$ cat src/rtl/fetch_stage.sv
// Instruction fetch stage: owns the PC, drives the instruction memory address and
// fills the IF/ID register, handling stalls, EX redirects and HALT draining.
module fetch_stage #(
  parameter int unsigned           ADDR_WIDTH  = 32,
  parameter int unsigned           INSTR_WIDTH = 32,
  parameter logic [ADDR_WIDTH-1:0] RESET_PC    = '0,
  parameter logic [5:0]            HALT_OPCODE = 6'h11
) (
  input  logic                   clk,
  input  logic                   rst,
  input  logic                   stall,
  input  logic                   redirect_valid,
  input  logic [ADDR_WIDTH-1:0]  redirect_pc,
  input  logic                   halt_retired,
  output logic [ADDR_WIDTH-1:0]  imem_addr,
  input  logic [INSTR_WIDTH-1:0] imem_instr,
  output logic [INSTR_WIDTH-1:0] ifid_instr,
  output logic [ADDR_WIDTH-1:0]  ifid_pc,
  output logic [ADDR_WIDTH-1:0]  ifid_pc_plus4,
  output logic                   ifid_valid,
  output logic                   halted,
  output logic                   align_err,
  output logic [31:0]            fetch_count
);

  localparam int unsigned CNT_W   = 32;
  localparam logic [CNT_W-1:0] CNT_MAX = '1;

  typedef enum logic [1:0] {
    ST_RUN,
    ST_HALT_WAIT,
    ST_DONE
  } state_e;

  state_e                 state_q, state_d;
  logic [ADDR_WIDTH-1:0]  pc_q, pc_d;
  logic [INSTR_WIDTH-1:0] ifid_instr_q, ifid_instr_d;
  logic [ADDR_WIDTH-1:0]  ifid_pc_q, ifid_pc_d;
  logic [ADDR_WIDTH-1:0]  ifid_pc_plus4_q, ifid_pc_plus4_d;
  logic                   ifid_valid_q, ifid_valid_d;
  logic                   halted_q, halted_d;
  logic                   align_err_q, align_err_d;
  logic [CNT_W-1:0]       fetch_count_q, fetch_count_d;
  logic [ADDR_WIDTH-1:0]  pc_plus4;
  logic                   is_halt;

  assign pc_plus4 = pc_q + ADDR_WIDTH'(4);
  assign is_halt  = (imem_instr[INSTR_WIDTH-1 -: 6] == HALT_OPCODE);

  // Next-state and IF/ID update; every path starts from "hold everything".
  always_comb begin
    state_d         = state_q;
    pc_d            = pc_q;
    ifid_instr_d    = ifid_instr_q;
    ifid_pc_d       = ifid_pc_q;
    ifid_pc_plus4_d = ifid_pc_plus4_q;
    ifid_valid_d    = ifid_valid_q;
    halted_d        = halted_q;
    align_err_d     = align_err_q;
    fetch_count_d   = fetch_count_q;

    unique case (state_q)
      ST_RUN: begin
        if (redirect_valid) begin
          pc_d         = redirect_pc;
          ifid_valid_d = 1'b0;
          ifid_instr_d = '0;
        end else if (stall) begin
          // hold
        end else if (pc_q[1:0] != 2'b00) begin
          align_err_d  = 1'b1;
          ifid_valid_d = 1'b0;
          ifid_instr_d = '0;
        end else begin
          ifid_instr_d    = imem_instr;
          ifid_pc_d       = pc_q;
          ifid_pc_plus4_d = pc_plus4;
          ifid_valid_d    = 1'b1;
          if (fetch_count_q != CNT_MAX) fetch_count_d = fetch_count_q + CNT_W'(1);
          if (is_halt) state_d = ST_HALT_WAIT;
          else         pc_d    = pc_plus4;
        end
      end
      ST_HALT_WAIT: begin
        // A redirect means the HALT was on the wrong path; its fetch stays counted.
        if (redirect_valid) begin
          pc_d         = redirect_pc;
          ifid_valid_d = 1'b0;
          ifid_instr_d = '0;
          state_d      = ST_RUN;
        end else if (halt_retired) begin
          ifid_valid_d = 1'b0;
          ifid_instr_d = '0;
          halted_d     = 1'b1;
          state_d      = ST_DONE;
        end else if (!stall) begin
          ifid_valid_d = 1'b0;
          ifid_instr_d = '0;
        end
      end
      ST_DONE: begin
        ifid_valid_d = 1'b0;
      end
      default: begin
        state_d = ST_RUN;
      end
    endcase
  end

  always_ff @(posedge clk) begin
    if (rst) begin
      state_q         <= ST_RUN;
      pc_q            <= RESET_PC;
      ifid_instr_q    <= '0;
      ifid_pc_q       <= '0;
      ifid_pc_plus4_q <= '0;
      ifid_valid_q    <= 1'b0;
      halted_q        <= 1'b0;
      align_err_q     <= 1'b0;
      fetch_count_q   <= '0;
    end else begin
      state_q         <= state_d;
      pc_q            <= pc_d;
      ifid_instr_q    <= ifid_instr_d;
      ifid_pc_q       <= ifid_pc_d;
      ifid_pc_plus4_q <= ifid_pc_plus4_d;
      ifid_valid_q    <= ifid_valid_d;
      halted_q        <= halted_d;
      align_err_q     <= align_err_d;
      fetch_count_q   <= fetch_count_d;
    end
  end

  assign imem_addr     = pc_q;
  assign ifid_instr    = ifid_instr_q;
  assign ifid_pc       = ifid_pc_q;
  assign ifid_pc_plus4 = ifid_pc_plus4_q;
  assign ifid_valid    = ifid_valid_q;
  assign halted        = halted_q;
  assign align_err     = align_err_q;
  assign fetch_count   = fetch_count_q;

endmodule
$ cat config.mk
export PLATFORM = ihp-sg13g2
export DESIGN_NAME = fetch_stage
export DESIGN_NICKNAME = d
export VERILOG_FILES = /design/src/rtl/fetch_stage.sv
export SDC_FILE = /design/constraint.sdc
export NUM_CORES = 1
export LEC_CHECK = 0
export ABC_AREA = 1
export CORE_MARGIN = 18
export CORE_UTILIZATION = 50
export CTS_BUF_LIST = sg13g2_buf_16
export CTS_CLUSTER_DIAMETER = 50
export DETAILED_ROUTE_END_ITERATION = 10
export DONT_BUFFER_PORTS = 1
export PLACE_DENSITY_LB_ADDON = 0.12
export SETUP_SLACK_MARGIN = 0.2
export SLEW_MARGIN = 10
export SYNTH_ARGS = -nofsm -noshare
export SYNTH_HDL_FRONTEND = slang
export SYNTH_SLANG_ARGS = --single-unit
$ cat constraint.sdc
create_clock -name clk -period 3.3 [get_ports clk]
set_input_delay 0.99 -clock clk [delete_from_list [all_inputs] [get_ports clk]]
set_output_delay 0.99 -clock clk [all_outputs]
set_load 0.005 [all_outputs]
==> out/metrics.cfg, run 1 <==
[status]
status=finished with violations
violations=max-fanout violations

[routing]
detailroute.via_count=6407
initialDrtViolationCount=305
dr.pass1.iters=5
viasPerCell=5.61
highest-signal-layer=Metal4
route.metal3.wl_um=14400
ant_nets=0
wl_metal2_um=16400
wl_metal4_um=308
drc=0
routedWlPerCell_um=27.2
wirelength_um=31100

[pwr]
peakVddDrop_mv=4.84
leakagePower_nw=744
p_per_area_nw_per_um2=341

[grt]
grt_pass1_vias=6519
grt_max_degree=78
grt-ovfl-total=0
antenna_found_initial=0
track_usage=0.0982
grt_pass1_wl_um=46600

[floorplan]
dieArea_um2=42000
fp-row-count=44
tap_cells=0
core_um2=28000
initial_utilization=0.509
die_height_um=205
dieWidth_um=205
io_pins=232

[placement]
pre_cts_slack_ns=0.304
dp_hpwl_um=24100
portBuffers=0
gp_congestion=0.543

[timing]
period_share=0.846
finalHoldViolCount=0
tns_ns=0
finalSetupViolations=0
worstMarginPinSlew_ns=0.308
drv_fanout=1
fmaxAchievable_mhz=358
clock_skew_ns=0.00569
layout_setup_ws_ns=0.508
final_max_slew_viol_count=0
grt_setup_unrepaired=no
max_slew_margin=0.877
finalCriticalPeriod_ns=2.79

[clock_network]
clk_pin_slew_ns=0.02
h-tree-depth=5
cts_hold_buf=0
root_buffer=buf_16
postCtsSetupBuffers=0
tritoncts=built
insertion_delay_ns=0.29
cts_buffer_depth=3
cts.repair.resized=0
cts_sinks=163
cts_inserted_buffers=49

[cells_and_area]
final_util=0.635
drive_above_1_share=0.0551
antenna_cells=0
fillers=1430
area_delta_synth_final_pct=24.8
nNetsFinal=1211
seq_area_um2=7990
final_cell_mix=dfrbpq_1, tiehi, a21oi_1
multiInputGateArea_um2=5120

[worst_setup_path]
worstSetupPathType=reg -> reg
required_ns=3.46
crit_path_max_fanout=8
reg2reg_setup_slack_ns=0.51
crit_family=simple AND/OR/NAND/NOR gates
arrival_ns=2.95
cpPeakStageDelay_ns=0.25
critical_path_buf_inv_count=4
cp_slowest_cell=dfrbpq_1
crit_top_cell=nor3_2
critPathLaunchType=flip-flop
cp_cell_sequence=nand2_2, nor3_2, nand4_1, buf_2, nor3_2, nand4_1, nor3_2, nand4_1, buf_2, nor3_2, nand4_1, buf_2, nor3_2, buf_1, nand2_2, xnor2_1, o21ai_1, a21oi_1
critPathCaptureType=flip-flop

[job]
maxCapViolations=0

[synth]
synth_area_per_cell_um2=15.6
ys.flop_type=dfrbpq_1
syn_area_um2=14300
ys_ff_latch=163
ys_warn_count=1
ys_seq_area_frac=0.560
syn_inst=913
ys_types=24

[worst_hold_path]
hold_path.class=reg -> reg

[tightest hold or removal path, delay by kind of cell (launching register included)]
kind | cells | cell delay (ns)
buf+inv | 1 | 0.04
compound gates | 1 | 0.05
flops | 1 | 0.18
[path summary, 6_finish.rpt]
kind,start,to,cells past startpoint
max,imem_addr[2],imem_addr[28],18
min,ifid_pc[23],ifid_pc[23],2
max reg2reg,imem_addr[2],imem_addr[28],18
min reg2reg,ifid_pc[23],ifid_pc[23],2
[through the flow]
stage	cell area [µm²]	total power [mW]	hold slack, ns	cells
6_report	17800	6.07	0.299	1143
5_1_grt	17800	6.24	0.328	1143
4_1_cts	17700	6.10	0.305	1135
3_5_place_dp	15500	3.17	0.299	1083
3_3_place_gp	15500	3.16	0.294	1083
2_1_floorplan	15400	3.08	0.273	1075
[registers in the layout (all words and copies together), names as in the netlist]
register       count
ifid_pc_plus4     30
ifid_pc           32
align_err          1
fetch_count       32
imem_addr         32
halted             1
ifid_instr        32
ifid_valid         1
state_q            2
[area by class of cell]
type | instances | area share
timing repair buffer | 77 | 0.0317
multi-input combinational | 561 | 0.288
tie | 163 | 0.0665
inverter | 127 | 0.0389
clock inverter | 3 | 0.000918
clock buffer | 49 | 0.125
sequential | 163 | 0.449
[power breakdown]
group          internal [mW]  total (mW)  switching, mW
registers               2.82        2.89         0.0773
clock network           2.15        2.92          0.770
logic                 0.0852       0.257          0.172
[per-layer routing]
metal / track usage / vias up
Metal3: 0.163 / 74
Metal4: 0 / 0
Metal1: - / 3452
Metal5: 0 / -
Metal2: 0.238 / 2881
[cell usage after synthesis, types with 13 or more instances]
cell type	number	area [µm²]
nor3_1	51	463
o21ai_1	106	962
nand4_1	13	142
a21o_1	14	178
nor2b_1	30	272
a21oi_1	143	1300
nor2_1	78	566
dfrbpq_1	163	7990
nand2_1	59	428
buf_1	59	428
inv_1	127	691
[cells by family (layout without fill, tap and decap cells)]
| logic type | count (synthesis) | in the layout | share of synthesized area |
|---|---|---|---|
| xor+xnor | 15 | 15 | 0.0153 |
| compound gates | 275 | 275 | 0.183 |
| buf+inv | 188 | 256 | 0.0798 |
| other cells | 1 | 163 | 0.000509 |
| flops | 163 | 163 | 0.560 |
| simple gates | 271 | 271 | 0.161 |
No activity file was read; power rests on OpenSTA's default activity.
==> run 2: changes to the inputs <==
Clock period 3.3 ns to 2.55 ns, I/O delays scaled along.
==> run 2 against run 1 <==
The run still ends with max-fanout violations unresolved. First-iteration DRC count decreased by 0.66%. Power up 29%. Critical endpoint is now imem_addr[20]. Sequential share of layout area down 0.43 points. Highest routed layer is now Metal5. Via count increased by 1.3%. Non-clock buffer count rose by 16. Critical path type unchanged. Final cell count up 1.5%.
==> out/metrics.cfg, run 2 (same netlist as run 1, synthesis figures left out) <==
[floorplan]
core_um2=28000
io_pins=232
dieArea_um2=42000
die_height_um=205
initial_utilization=0.509
dieWidth_um=205
fp-row-count=44
tap_cells=0

[timing]
clock_skew_ns=0.00563
period_share=0.921
tns_ns=0
grt_setup_unrepaired=yes
worstMarginPinSlew_ns=0.229
drv_fanout=1
fmaxAchievable_mhz=426
finalCriticalPeriod_ns=2.35
max_slew_margin=0.909
final_max_slew_viol_count=0
finalHoldViolCount=0
finalSetupViolations=0

[cells_and_area]
area_delta_synth_final_pct=26.1
fillers=1419
nNetsFinal=1227
final_util=0.641
drive_above_1_share=0.0664
antenna_cells=0
final_cell_mix=tiehi, dfrbpq_1, a21oi_1
stdcell_area_um2=18000
finalNonFillerCells=1160
final_common_cell=tiehi

[routing]
initialDrtViolationCount=303
wl_metal2_um=16200
wirelength_um=31000
detailroute.via_count=6490
viasPerCell=5.59
wl_metal4_um=523
route.metal3.wl_um=14300
drc=0
dr.pass1.iters=4
ant_nets=0
routedWlPerCell_um=26.8

[pwr]
power_frac_comb=0.043
p_sw_mw=1.31
p_per_area_nw_per_um2=437
power.internal_mw=6.55
power_frac_clock=0.480
totalPowerFinal_mw=7.86
swShare=0.167
leakagePower_nw=741
peakVddDrop_mv=8.59
power_frac_seq=0.476

[worst_setup_path]
worstSetupPathType=reg -> reg
critPathCaptureType=flip-flop
critPathLaunchType=flip-flop
reg2reg_setup_slack_ns=0.20
required_ns=2.71
r2r_cells=21
crit_path_max_fanout=4
rr_endpoint=imem_addr[20]
arrival_ns=2.51
crit-reg2reg-launch=imem_addr[5]

[clock_network]
insertion_delay_ns=0.29
cts_buffer_depth=3
h-tree-depth=5
clk_pin_slew_ns=0.02
tritoncts=built
cts_sinks=163
root_buffer=buf_16
cts_hold_buf=0
cts_inserted_buffers=49

[grt]
grt_max_degree=78
track_usage=0.0984
grt_pass1_vias=6473
grt_pass1_wl_um=46600
grt-ovfl-total=0
antenna_found_initial=0

[placement]
portBuffers=0
dp_hpwl_um=23900
place_inst=1087
place_area_um2=15500
gp_congestion=0.522

[worst_hold_path]
min_from=ifid_instr[1]
hold_path.class=reg -> reg
worstHoldEndpoint=ifid_instr[1]
hold_depth=2

[status]
status=finished with violations
violations=max-fanout violations

[job]
maxCapViolations=0

[run 2: changes by cell type in the layout (fill, tap and decap cells not counted)]
| cell | change |
|---|---|
| buf_1 | +11 |
| a21oi_1 | -4 |
| a21oi_2 | +4 |
| buf_2 | +4 |
| dfrbpq_1 | -3 |
| dfrbpq_2 | +3 |
| buf_8 | +1 |
| inv_2 | +1 |
| nor4_1 | -1 |
| nor4_2 | +1 |
[run 2: critical path, stage by stage (launching register included)]
cell and delay [ns]:
dfrbpq_1 0.18, inv_1 0.08, nor3_2 0.14, nand4_1 0.17, nor3_2 0.12, nand4_1 0.11
buf_2 0.11, nor3_2 0.09, nand4_1 0.15, buf_1 0.12, buf_1 0.08, buf_1 0.07
buf_1 0.06, buf_1 0.07, buf_2 0.07, buf_1 0.07, buf_2 0.08, o21ai_1 0.10
nor2b_1 0.12, inv_1 0.05, a21o_1 0.12, a21oi_2 0.06
[run 2: power by group through the flow]
stage	Sequential, mW	Combinational [mW]	Clock, mW
after floorplan	3.72	0.267	0
after global placement	3.77	0.324	0
after detailed placement	3.77	0.327	0
after CTS	3.75	0.331	3.81
after global routing	3.76	0.391	3.93
final	3.74	0.340	3.78
[run 2: how the worst max path moves through the flow]
stage / startpoint / endpoint / slack (ns) / depth (start not counted)
6_report: imem_addr[5] / imem_addr[20] / 0.20 / 21
4_1_cts: imem_addr[3] / imem_addr[29] / 0.20 / 17
3_3_place_gp: imem_addr[3] / imem_addr[28] / -0.05 / 15
5_1_grt: imem_addr[3] / imem_addr[20] / 0.06 / 21
2_1_floorplan: imem_addr[3] / imem_addr[28] / 0.09 / 14
3_5_place_dp: imem_addr[3] / imem_addr[31] / -0.14 / 15
[run 2: layer usage]
metal   track usage  share of wire  up-vias
Metal1            -              -     3480
Metal2        0.242           0.52     2904
Metal3        0.160           0.46      103
Metal4     0.000850          0.017        3
Metal5            0        0.00035        -
[run 2: repair_timing]
action | CTS | global route
endpoints found under the setup margin | 16 | 33
pin swaps | 7 | 8
gates resized for setup | 3 | 10
gates cloned | 0 | 0
setup buffers | 16 | 4
[run 2: layout make-up]
cell class,count,area [µm²],area share
Sequential cell,163,7990,0.445
Multi-Input combinational cell,561,5160,0.287
Clock buffer,49,2220,0.124
Tie cell,163,1180,0.0658
Timing Repair Buffer,93,704,0.0392
Inverter,127,693,0.0386
Clock inverter,4,21.8,0.00121
[run 2: through the flow]
step,worst slack (ns),hold WS (ns)
2_1_floorplan,0.0884,0.273
3_3_place_gp,-0.0510,0.295
3_5_place_dp,-0.145,0.298
4_1_cts,0.202,0.304
5_1_grt,0.0611,0.315
6_report,0.202,0.299
==> run 3: changes to the inputs <==
Settings changed: ABC_AREA 1 to unset.
==> run 3 against run 2 <==
The flow still finishes with violations (max-fanout violations). Setup slack improved by 0.48 ns. Utilization decreased by 3.4 points. Combinational power decreased by 23%. Final cell count increased by 1.2%. Critical path type unchanged. Critical endpoint is now ifid_pc_plus4[31]. Largest cell class unchanged. Largest power group unchanged.
==> out/metrics.cfg, run 3 <==
[grt]
grt-ovfl-total=0
grt_max_degree=150
grt_pass1_vias=7303
track_usage=0.104
antenna_found_initial=0
grt_pass1_wl_um=53500

[cells_and_area]
nNetsFinal=1242
fillers=1604
drive_above_1_share=0.0520
final_cell_mix=dfrbpq_1, tiehi, a21oi_1
final_util=0.608
antenna_cells=0
seq_area_um2=7990
area_delta_synth_final_pct=18.6
multiInputGateArea_um2=6620

[floorplan]
die_height_um=214
dieArea_um2=45700
core_um2=30900
dieWidth_um=214
tap_cells=0
initial_utilization=0.512
fp-row-count=46
io_pins=232

[worst_hold_path]
hold_path.class=reg -> reg

[placement]
pre_cts_slack_ns=0.440
dp_hpwl_um=27300
portBuffers=0
gp_congestion=0.568

[clock_network]
h-tree-depth=5
cts_hold_buf=0
postCtsSetupBuffers=0
tritoncts=built
cts_inserted_buffers=49
cts_buffer_depth=3
cts.repair.resized=0
root_buffer=buf_16
insertion_delay_ns=0.29
clk_pin_slew_ns=0.02
cts_sinks=163

[synth]
netlist.top_cell.by_area=dfrbpq_1
synth.most_common_cell=dfrbpq_1
ys.flop_type=dfrbpq_1
ys_ff_latch=163
ys_warn_count=1
synth_area_per_cell_um2=15.9
netlist.area_leader.share=0.505
ys_top_cells_by_area=dfrbpq_1, a21oi_1, o21ai_1, nand2_1, nor2_1
synth_commonest_cells=dfrbpq_1, a21oi_1, nand2_1, nor2_1, o21ai_1
syn_area_um2=15800
ys_types=32
syn_inst=994
ys_seq_area_frac=0.505

[routing]
route.metal3.wl_um=17500
dr.pass1.iters=4
detailroute.via_count=7384
wl_metal4_um=1000
wirelength_um=36000
initialDrtViolationCount=428
routedWlPerCell_um=30.7
wl_metal2_um=17500
viasPerCell=6.29
ant_nets=0
drc=0

[timing]
finalCriticalPeriod_ns=1.87
grt_setup_unrepaired=no
finalHoldViolCount=0
drv_fanout=1
max_slew_margin=0.815
worstMarginPinSlew_ns=0.463
fmaxAchievable_mhz=534
layout_setup_ws_ns=0.678
clock_skew_ns=0.00570
tns_ns=0
period_share=0.734
finalSetupViolations=0
final_max_slew_viol_count=0

[pwr]
swShare=0.162
totalPowerFinal_mw=7.70
leakagePower_nw=864
peakVddDrop_mv=7.03
p_per_area_nw_per_um2=411
power_frac_seq=0.475
power_frac_comb=0.034
power.internal_mw=6.45
power_frac_clock=0.491
p_sw_mw=1.25

[worst_setup_path]
critPathLaunchType=flip-flop
worstSetupPathType=reg -> reg
cpPeakStageDelay_ns=0.37
crit_path_max_fanout=8
required_ns=2.70
reg2reg_setup_slack_ns=0.68
critPathCaptureType=flip-flop
cp_cell_sequence=nand3_1, nor4_2, buf_1, nand4_1, xor2_1, a21oi_1
cp_slowest_cell=nand3_1
arrival_ns=2.02

[status]
violations=max-fanout violations
status=finished with violations

[job]
maxCapViolations=0

run 3: layout make-up:
| cell class | instances | share of cell area |
|---|---|---|
| sequential | 163 | 0.426 |
| multi-input combinational | 689 | 0.353 |
| clock buffer | 49 | 0.118 |
| tie | 163 | 0.0631 |
| timing repair buffer | 79 | 0.0308 |
| inverter | 28 | 0.00812 |
| clock inverter | 3 | 0.000870 |
run 3: final timing paths:
kind,start,end,depth (start not counted)
max,imem_addr[14],ifid_pc_plus4[31],6
min,ifid_pc[23],ifid_pc[23],2
max reg2reg,imem_addr[14],ifid_pc_plus4[31],6
min reg2reg,ifid_pc[23],ifid_pc[23],2
run 3: power groups by stage:
stage	sequential, mW	combinational, mW	clock [mW]
final	3.66	0.262	3.78
after global routing	3.67	0.299	3.93
after CTS	3.66	0.258	3.82
after detailed placement	3.68	0.256	0
after global placement	3.68	0.253	0
after floorplan	3.64	0.241	0
run 3: cell families (layout without fill, tap and decap cells):
group | after synthesis | count (layout) | share of synthesized area
multiplexers | 8 | 8 | 0.00918
AND/OR/NAND/NOR | 394 | 394 | 0.225
other | 1 | 163 | 0.000459
flip-flops | 163 | 163 | 0.505
XOR/XNOR | 28 | 28 | 0.0257
buffers and inverters | 141 | 159 | 0.0761
AO/OA/AOI/OAI | 259 | 259 | 0.158
run 3: critical path: cells and delay by family (launching register included):
family                 cells  cell delay (ns)
AO/OA/AOI/OAI              1             0.10
XOR/XNOR                   1             0.16
buffers and inverters      1             0.23
flip-flops                 1             0.27
AND/OR/NAND/NOR            3             0.96
run 3: metal layers:
| metal | vias up | part of all wire | GRT usage |
|---|---|---|---|
| Metal5 | - | 0.00053 | 0 |
| Metal4 | 3 | 0.028 | 0.00222 |
| Metal3 | 160 | 0.49 | 0.179 |
| Metal2 | 3449 | 0.49 | 0.239 |
| Metal1 | 3772 | - | - |
run 3: stage by stage:
| stage | instance area (µm²) | hold WS, ns | std cells |
|---|---|---|---|
| final | 18800 | 0.300 | 1174 |
| after global routing | 18800 | 0.324 | 1174 |
| after CTS | 18800 | 0.313 | 1174 |
| after detailed placement | 16500 | 0.307 | 1122 |
| after global placement | 16500 | 0.302 | 1122 |
| after floorplan | 17000 | 0.269 | 1156 |
